===== config.mk =====
export PLATFORM = ihp-sg13g2
export DESIGN_NAME = lvds_rx_word_align
export DESIGN_NICKNAME = d
export VERILOG_FILES = /design/src/rtl/lvds_rx_align_pkg.sv /design/src/rtl/lvds_rx_lane_align_fsm.sv /design/src/rtl/lvds_rx_word_align.sv
export SDC_FILE = /design/constraint.sdc
export NUM_CORES = 1
export LEC_CHECK = 0
export BUFFER_PORTS_ARGS = -buffer_cell sg13g2_buf_4
export CAP_MARGIN = 40
export CORE_ASPECT_RATIO = 0.5
export CORE_MARGIN = 20
export CORE_UTILIZATION = 50
export CTS_CLUSTER_DIAMETER = 50
export CTS_CLUSTER_SIZE = 7
export DETAILED_ROUTE_END_ITERATION = 10
export PLACE_DENSITY = 0.74
export SLEW_MARGIN = 40
export SYNTH_ARGS = -nofsm -noshare
export SYNTH_HDL_FRONTEND = slang
export SYNTH_SLANG_ARGS = --single-unit

===== constraint.sdc =====
create_clock -name FAB_CLK -period 7.75 [get_ports FAB_CLK]
set_input_delay 0.3875 -clock FAB_CLK [delete_from_list [all_inputs] [get_ports FAB_CLK]]
set_output_delay 0.3875 -clock FAB_CLK [all_outputs]
set_load 0.02 [all_outputs]

===== src/rtl/lvds_rx_align_pkg.sv =====
// ---------------------------------------------------------------------------
// lvds_rx_align_pkg
//
// Shared definitions for the LVDS receive word aligner:
//   - lane FSM state encoding (kept as fixed-width constants so the encoding
//     matches the legacy netlist state bits)
//   - counter widths used by every lane FSM
//   - width of the training-pattern parameter
// ---------------------------------------------------------------------------
package lvds_rx_align_pkg;

    // Counter widths for the per-lane training FSM.
    localparam int unsigned WAIT_CNT_W  = 4;
    localparam int unsigned MATCH_CNT_W = 8;
    localparam int unsigned SLIP_CNT_W  = 4;

    // Training pattern is carried at the widest supported lane ratio; narrower
    // ratios use only its low bits.
    localparam int unsigned TRAIN_PATTERN_W = 10;

    // Lane FSM state encoding.
    localparam int unsigned LANE_ST_W = 3;
    typedef logic [LANE_ST_W-1:0] lane_state_t;

    localparam lane_state_t ST_IDLE   = 3'd0;
    localparam lane_state_t ST_WAIT   = 3'd1;
    localparam lane_state_t ST_CHECK  = 3'd2;
    localparam lane_state_t ST_SLIP   = 3'd3;
    localparam lane_state_t ST_LOCKED = 3'd4;
    localparam lane_state_t ST_FAIL   = 3'd5;

endpackage : lvds_rx_align_pkg


===== src/rtl/lvds_rx_lane_align_fsm.sv =====
// ---------------------------------------------------------------------------
// lvds_rx_lane_align_fsm
//
// Training FSM for one deserialised LVDS lane. After a start pulse the lane
// waits for the IOD to settle, then compares the registered lane word with
// the training pattern. A mismatch issues one bit-slip pulse and the cycle
// repeats; enough consecutive matches lock the lane, and running out of slips
// marks it failed. LOCKED and FAIL are sticky until the next start or reset.
//
// Ports:
//   clk_i         fabric clock, rising edge
//   arst_i        asynchronous active-high reset
//   start_i       one-cycle pulse, (re)starts training from any state
//   word_i        registered lane word under test
//   bit_slip_o    one-cycle slip request to the IOD lane
//   locked_o      lane aligned (registered)
//   fail_o        lane gave up after all slips (registered)
// ---------------------------------------------------------------------------
module lvds_rx_lane_align_fsm
    import lvds_rx_align_pkg::*;
#(
    parameter int unsigned                     RATIO         = 10,
    parameter logic [TRAIN_PATTERN_W-1:0]      TRAIN_PATTERN = 10'h3F8,
    parameter int unsigned                     MATCH_COUNT   = 8,
    parameter int unsigned                     SLIP_WAIT     = 4
) (
    input  logic             clk_i,
    input  logic             arst_i,
    input  logic             start_i,
    input  logic [RATIO-1:0] word_i,
    output logic             bit_slip_o,
    output logic             locked_o,
    output logic             fail_o
);

    localparam logic [RATIO-1:0]       PATTERN    = TRAIN_PATTERN[RATIO-1:0];
    localparam logic [WAIT_CNT_W-1:0]  WAIT_LAST  = WAIT_CNT_W'(SLIP_WAIT - 1);
    localparam logic [MATCH_CNT_W-1:0] MATCH_LAST = MATCH_CNT_W'(MATCH_COUNT);
    localparam logic [SLIP_CNT_W-1:0]  SLIP_LAST  = SLIP_CNT_W'(RATIO);

    lane_state_t            state_q, state_d;
    logic [WAIT_CNT_W-1:0]  wait_q,  wait_d;
    logic [MATCH_CNT_W-1:0] match_q, match_d;
    logic [SLIP_CNT_W-1:0]  slip_q,  slip_d;
    logic                   bit_slip_q;
    logic                   locked_q;
    logic                   fail_q;

    always_comb begin
        state_d = state_q;
        wait_d  = wait_q;
        match_d = match_q;
        slip_d  = slip_q;

        if (start_i) begin
            // Restart wins over every other transition, including LOCKED/FAIL.
            state_d = ST_WAIT;
            wait_d  = '0;
            match_d = '0;
            slip_d  = '0;
        end else begin
            case (state_q)
                ST_IDLE: begin
                    state_d = ST_IDLE;
                end

                ST_WAIT: begin
                    wait_d = wait_q + WAIT_CNT_W'(1);
                    if (wait_q == WAIT_LAST) begin
                        state_d = ST_CHECK;
                    end
                end

                ST_CHECK: begin
                    if (word_i == PATTERN) begin
                        match_d = match_q + MATCH_CNT_W'(1);
                        if (match_d == MATCH_LAST) begin
                            state_d = ST_LOCKED;
                        end
                    end else begin
                        match_d = '0;
                        // Slip count saturates at RATIO: every bit position has
                        // been tried, so a further mismatch is terminal.
                        if (slip_q == SLIP_LAST) begin
                            state_d = ST_FAIL;
                        end else begin
                            state_d = ST_SLIP;
                        end
                    end
                end

                ST_SLIP: begin
                    slip_d  = slip_q + SLIP_CNT_W'(1);
                    wait_d  = '0;
                    state_d = ST_WAIT;
                end

                ST_LOCKED: begin
                    state_d = ST_LOCKED;
                end

                ST_FAIL: begin
                    state_d = ST_FAIL;
                end

                default: begin
                    state_d = ST_IDLE;
                end
            endcase
        end
    end

    // Outputs are decoded from the next state so each flag is a flop that
    // lines up exactly with the state it reports.
    always_ff @(posedge clk_i or posedge arst_i) begin
        if (arst_i) begin
            state_q    <= ST_IDLE;
            wait_q     <= '0;
            match_q    <= '0;
            slip_q     <= '0;
            bit_slip_q <= 1'b0;
            locked_q   <= 1'b0;
            fail_q     <= 1'b0;
        end else begin
            state_q    <= state_d;
            wait_q     <= wait_d;
            match_q    <= match_d;
            slip_q     <= slip_d;
            bit_slip_q <= (state_d == ST_SLIP);
            locked_q   <= (state_d == ST_LOCKED);
            fail_q     <= (state_d == ST_FAIL);
        end
    end

    assign bit_slip_o = bit_slip_q;
    assign locked_o   = locked_q;
    assign fail_o     = fail_q;

endmodule : lvds_rx_lane_align_fsm


===== src/rtl/lvds_rx_word_align.sv =====
// ---------------------------------------------------------------------------
// lvds_rx_word_align
//
// Word aligner for NUM_LANES deserialised LVDS lanes. Registers the IOD data
// once, runs an independent training FSM per lane on the registered words,
// and reduces the per-lane flags into all-locked / all-done status.
//
// Ports:
//   FAB_CLK       fabric clock, rising edge
//   ARST          asynchronous active-high reset
//   ALIGN_START   one-cycle pulse, (re)starts training on every lane
//   RX_DATA_IN    IOD words, lane n at [n*RATIO +: RATIO]
//   RX_BIT_SLIP   per-lane one-cycle bit-slip pulse to the IOD
//   RX_DATA_OUT   RX_DATA_IN delayed by one cycle
//   LANE_LOCKED   per-lane aligned flag
//   LANE_FAIL     per-lane training failed flag
//   ALL_LOCKED    every lane locked
//   ALIGN_DONE    every lane locked or failed
// ---------------------------------------------------------------------------
module lvds_rx_word_align
    import lvds_rx_align_pkg::*;
#(
    parameter int unsigned                NUM_LANES     = 4,
    parameter int unsigned                RATIO         = 10,
    parameter logic [TRAIN_PATTERN_W-1:0] TRAIN_PATTERN = 10'h3F8,
    parameter int unsigned                MATCH_COUNT   = 8,
    parameter int unsigned                SLIP_WAIT     = 4
) (
    input  logic                         FAB_CLK,
    input  logic                         ARST,
    input  logic                         ALIGN_START,
    input  logic [NUM_LANES*RATIO-1:0]   RX_DATA_IN,
    output logic [NUM_LANES-1:0]         RX_BIT_SLIP,
    output logic [NUM_LANES*RATIO-1:0]   RX_DATA_OUT,
    output logic [NUM_LANES-1:0]         LANE_LOCKED,
    output logic [NUM_LANES-1:0]         LANE_FAIL,
    output logic                         ALL_LOCKED,
    output logic                         ALIGN_DONE
);

    logic [NUM_LANES*RATIO-1:0] rx_data_q;

    always_ff @(posedge FAB_CLK or posedge ARST) begin
        if (ARST) begin
            rx_data_q <= '0;
        end else begin
            rx_data_q <= RX_DATA_IN;
        end
    end

    assign RX_DATA_OUT = rx_data_q;

    for (genvar n = 0; n < NUM_LANES; n++) begin : g_lane
        lvds_rx_lane_align_fsm #(
            .RATIO         (RATIO),
            .TRAIN_PATTERN (TRAIN_PATTERN),
            .MATCH_COUNT   (MATCH_COUNT),
            .SLIP_WAIT     (SLIP_WAIT)
        ) u_fsm (
            .clk_i      (FAB_CLK),
            .arst_i     (ARST),
            .start_i    (ALIGN_START),
            .word_i     (rx_data_q[n*RATIO +: RATIO]),
            .bit_slip_o (RX_BIT_SLIP[n]),
            .locked_o   (LANE_LOCKED[n]),
            .fail_o     (LANE_FAIL[n])
        );
    end

    assign ALL_LOCKED = &LANE_LOCKED;
    assign ALIGN_DONE = &(LANE_LOCKED | LANE_FAIL);

endmodule : lvds_rx_word_align

==> run metrics <==
Inserted Diodes=0; number of global-route vias before repair=between 4000 and 5000; portion of netlist area occupied by mux cells=around 1.4%; classification of the worst-slack hold path=input pin to flip-flop; largest cells by area after synthesis=dfrbpq_1 59%, nor2_1 5.3%, a21oi_1 2.4%; Worst Path Arrival=between 1.5 and 2 ns; die height=143.2 µm; number of antenna-violating nets in the routed design=0; area of the core=about 20000 µm²; leakage power=approximately 0.53 µW; I/O pin total=97; endpoint class of the critical path=flip-flop; Compound-Gate Fraction of Synth Area=8.500%; last weighted congestion value of the routability-driven placer=0.5365; CTS tree=done; cell mode on critical path=nand4_1; largest buffer count on any clock path=3; Routed WL per cell=around 25 µm; accumulated negative setup slack=0 ns; overall die area=about 35000 µm²; final-report max-slew violation count=0; layout filler cell count=918; count of placed standard cells including taps=about 700; setup repair after global routing missed its margin=no; post-route insts no fill=730; detailed placement HPWL=between 10000 and 15000 µm; status=finished, violations left; number of vias in the routed layout=roughly 4400; register clock-pin slew on the reported worst setup and hold paths=0.02 ns; PortBufs=96; area added between synthesis and finish=26.53%; via-per-instance ratio=6.086; row count=26; width of the die=246.3 µm; total count of hold-check failures in the final report=0; critical path, cell by cell=and4_1 -> nand4_1 -> buf_1 -> nor2_2 -> nand4_1 -> a21oi_1; hold bufs inserted after CTS=0; synthesized area per cell=between 15 and 20 µm²; clock latency reported for the late side of the worst-skew pair=0.36 ns; number of antenna violations at the first check in global routing=0; fraction of final layout cells with drive strength greater than 1=21.10%; required time reported for the critical path endpoint=approximately 8.0 ns; global-route usage over all layers=under 10%; pwr/cell area=around 140 nW/µm²; Achievable Freq=approximately 700 MHz; sequential share of the synthesized area=between 50% and 60%; classification of the worst setup path=flip-flop to flip-flop; violated checks=max-fanout violations; count of yosys warnings during synthesis=1; Detailed Route Iter0 Violations=263; largest stage delay on the critical path=~0.36 ns; post-synthesis xor/xnor area fraction=3.682%; maximum fanout along the worst path=7; largest family of logic cells by synthesized area=simple AND/OR/NAND/NOR gates; setup bufs post-CTS=0; headroom to the max-slew limit=a little over four fifths; worst slack at placement=roughly 6.0 ns; flops & latches, synth=between 100 and 150; combined area of all synthesized cells=10640 µm²; fraction of synthesized cell area taken by the top area cell type=between 50% and 60%; Peak supply drop=~1.4 mV; post-synthesis net count=628; nature of the critical path startpoint=flip-flop; clock tree root driver cell=buf_8; Period minus WS final=between 1 and 1.5 ns; cell taking the most area after synthesis=dfrbpq_1; number of max-fanout violations in the final report=1; Net count, final=775; Reg2Reg Setup Slack=6.32 ns; number of tap cells added at floorplan=0; Tightest Pin Transition=roughly 0.4 ns; Worst path slowest cell=nand4_1; multi-input logic area=about 3800 µm²; wire length of the first global-routing pass=between 20000 and 30000 µm; Syn Inst Count=585; Register Area=6271 µm²; post-route worst setup slack=approximately 6.3 ns; number of design rule violations left after detail routing=0; most frequent cells in the layout=128 x dfrbpq_1, 96 x buf_4, 77 x nor2_1, 43 x buf_1, 33 x buf_8; wirelength, routed=about 18000 µm; post-synth cell types=33; final setup violation count=0; Initial Util=a little over half; H-Tree Depth=5; count of TritonRoute iterations in the first routing pass=4; post-cts repair resize count=0; most common cell after layout, fill and taps aside=dfrbpq_1; fraction of the mapped netlist area in simple logic gates=between 20% and 30%; maximum number of pins on one net before global-route repair=17; count of maximum capacitance violations=0; CTS Sinks=~130; final hold slack=0.1110 ns; aggregate global routing overflow=0; cts bufs inserted=between 40 and 50; Setup Skew=0.005974 ns; final worst-path cycle share=a little under a fifth
==> flip-flops by register name, indices dropped and copies added (netlist names) <==
signal / flops
RX_DATA_OUT: 40
g_lane.u_fsm.match_q: 32
g_lane.u_fsm.slip_q: 16
g_lane.u_fsm.wait_q: 16
g_lane.u_fsm.state_q: 12
g_lane.u_fsm.bit_slip_o: 4
g_lane.u_fsm.fail_o: 4
g_lane.u_fsm.locked_o: 4
==> synthesized netlist by cell type <==
master      n
dfrbpq_1  128
nor2_1     77
nand2_1    29
a21oi_1    28
buf_1      28
inv_1      28
nor3_1     26
o21ai_1    26
a22oi_1    20
nand3_1    19
nand2b_1   18
nor2b_1    18
xnor2_1    17
nand4_1    15
nor4_1     14
a21o_1     11
and2_1     11
xor2_1     10
buf_2       8
or4_1       8
and4_1      7
mux2_1      7
buf_4       6
or3_1       5
a221oi_1    4
or2_1       4
and3_1      3
nor2_2      3
nor2b_2     2
nor4_2      2
and3_2      1
buf_8       1
mux2_2      1
==> kinds of logic (layout without fill, tap and decap cells) <==
kind of cell / after synthesis / count (layout)
AO/OA/AOI/OAI: 89 / 89
XOR/XNOR: 27 / 27
buffers and inverters: 71 / 216
flip-flops: 128 / 128
multiplexers: 8 / 8
AND/OR/NAND/NOR: 262 / 262
==> cell type report <==
cell class | instances | share of cell area, %
multi-input cells | 386 | 28.47
clock buffers | 49 | 11.17
flip-flops and latches | 128 | 46.56
inverters | 28 | 1.132
repair buffers | 139 | 12.67
==> path summary, 6_finish.rpt <==
check                           depth (start not counted)                         end                  startpoint
min in group asynchronous                               2             RX_DATA_OUT[25]                        ARST
worst max register to register                          6  g_lane[3].u_fsm.match_q[2]             RX_DATA_OUT[39]
worst min register to register                          2  g_lane[0].u_fsm.match_q[7]  g_lane[0].u_fsm.match_q[7]
worst min-delay path                                    1              RX_DATA_OUT[4]               RX_DATA_IN[4]
max in group asynchronous                               7  g_lane[1].u_fsm.bit_slip_o                        ARST
worst max-delay path                                    6  g_lane[3].u_fsm.match_q[2]             RX_DATA_OUT[39]
==> through the flow <==
| stage | total power (µW) | util (%) | area (µm²) |
|---|---|---|---|
| 3_3_place_gp | 1010 | 59.11 | 11960 |
| 6_report | 1853 | 66.54 | 13470 |
| 2_1_floorplan | 978.7 | - | 10640 |
| 3_5_place_dp | 1012 | 59.11 | 11960 |
| 4_1_cts | 1864 | 66.54 | 13470 |
| 5_1_grt | 1905 | 66.54 | 13470 |
==> per-layer routing <==
metal   track usage [%]  up-vias  wire length (µm)
Metal5                0        -                 0
Metal2            18.18     1986             10260
Metal1                -     2398                 -
Metal3            10.89       59              7778
Metal4                0        0               247
==> power by group <==
group	internal [µW]	switching (µW)
clock	610	237
sequential	913	12.9
combinational	38.0	41.7
total	1560	292
==> worst max-delay path, delay by kind of cell, from the launching register on <==
kind | cells | cell delay, ns
and+or+nand+nor | 4 | 0.80
buffers and inverters | 1 | 0.21
DFF | 1 | 0.18
AOI/OAI and AO/OA | 1 | 0.10
(Power assumes the default switching activity.)
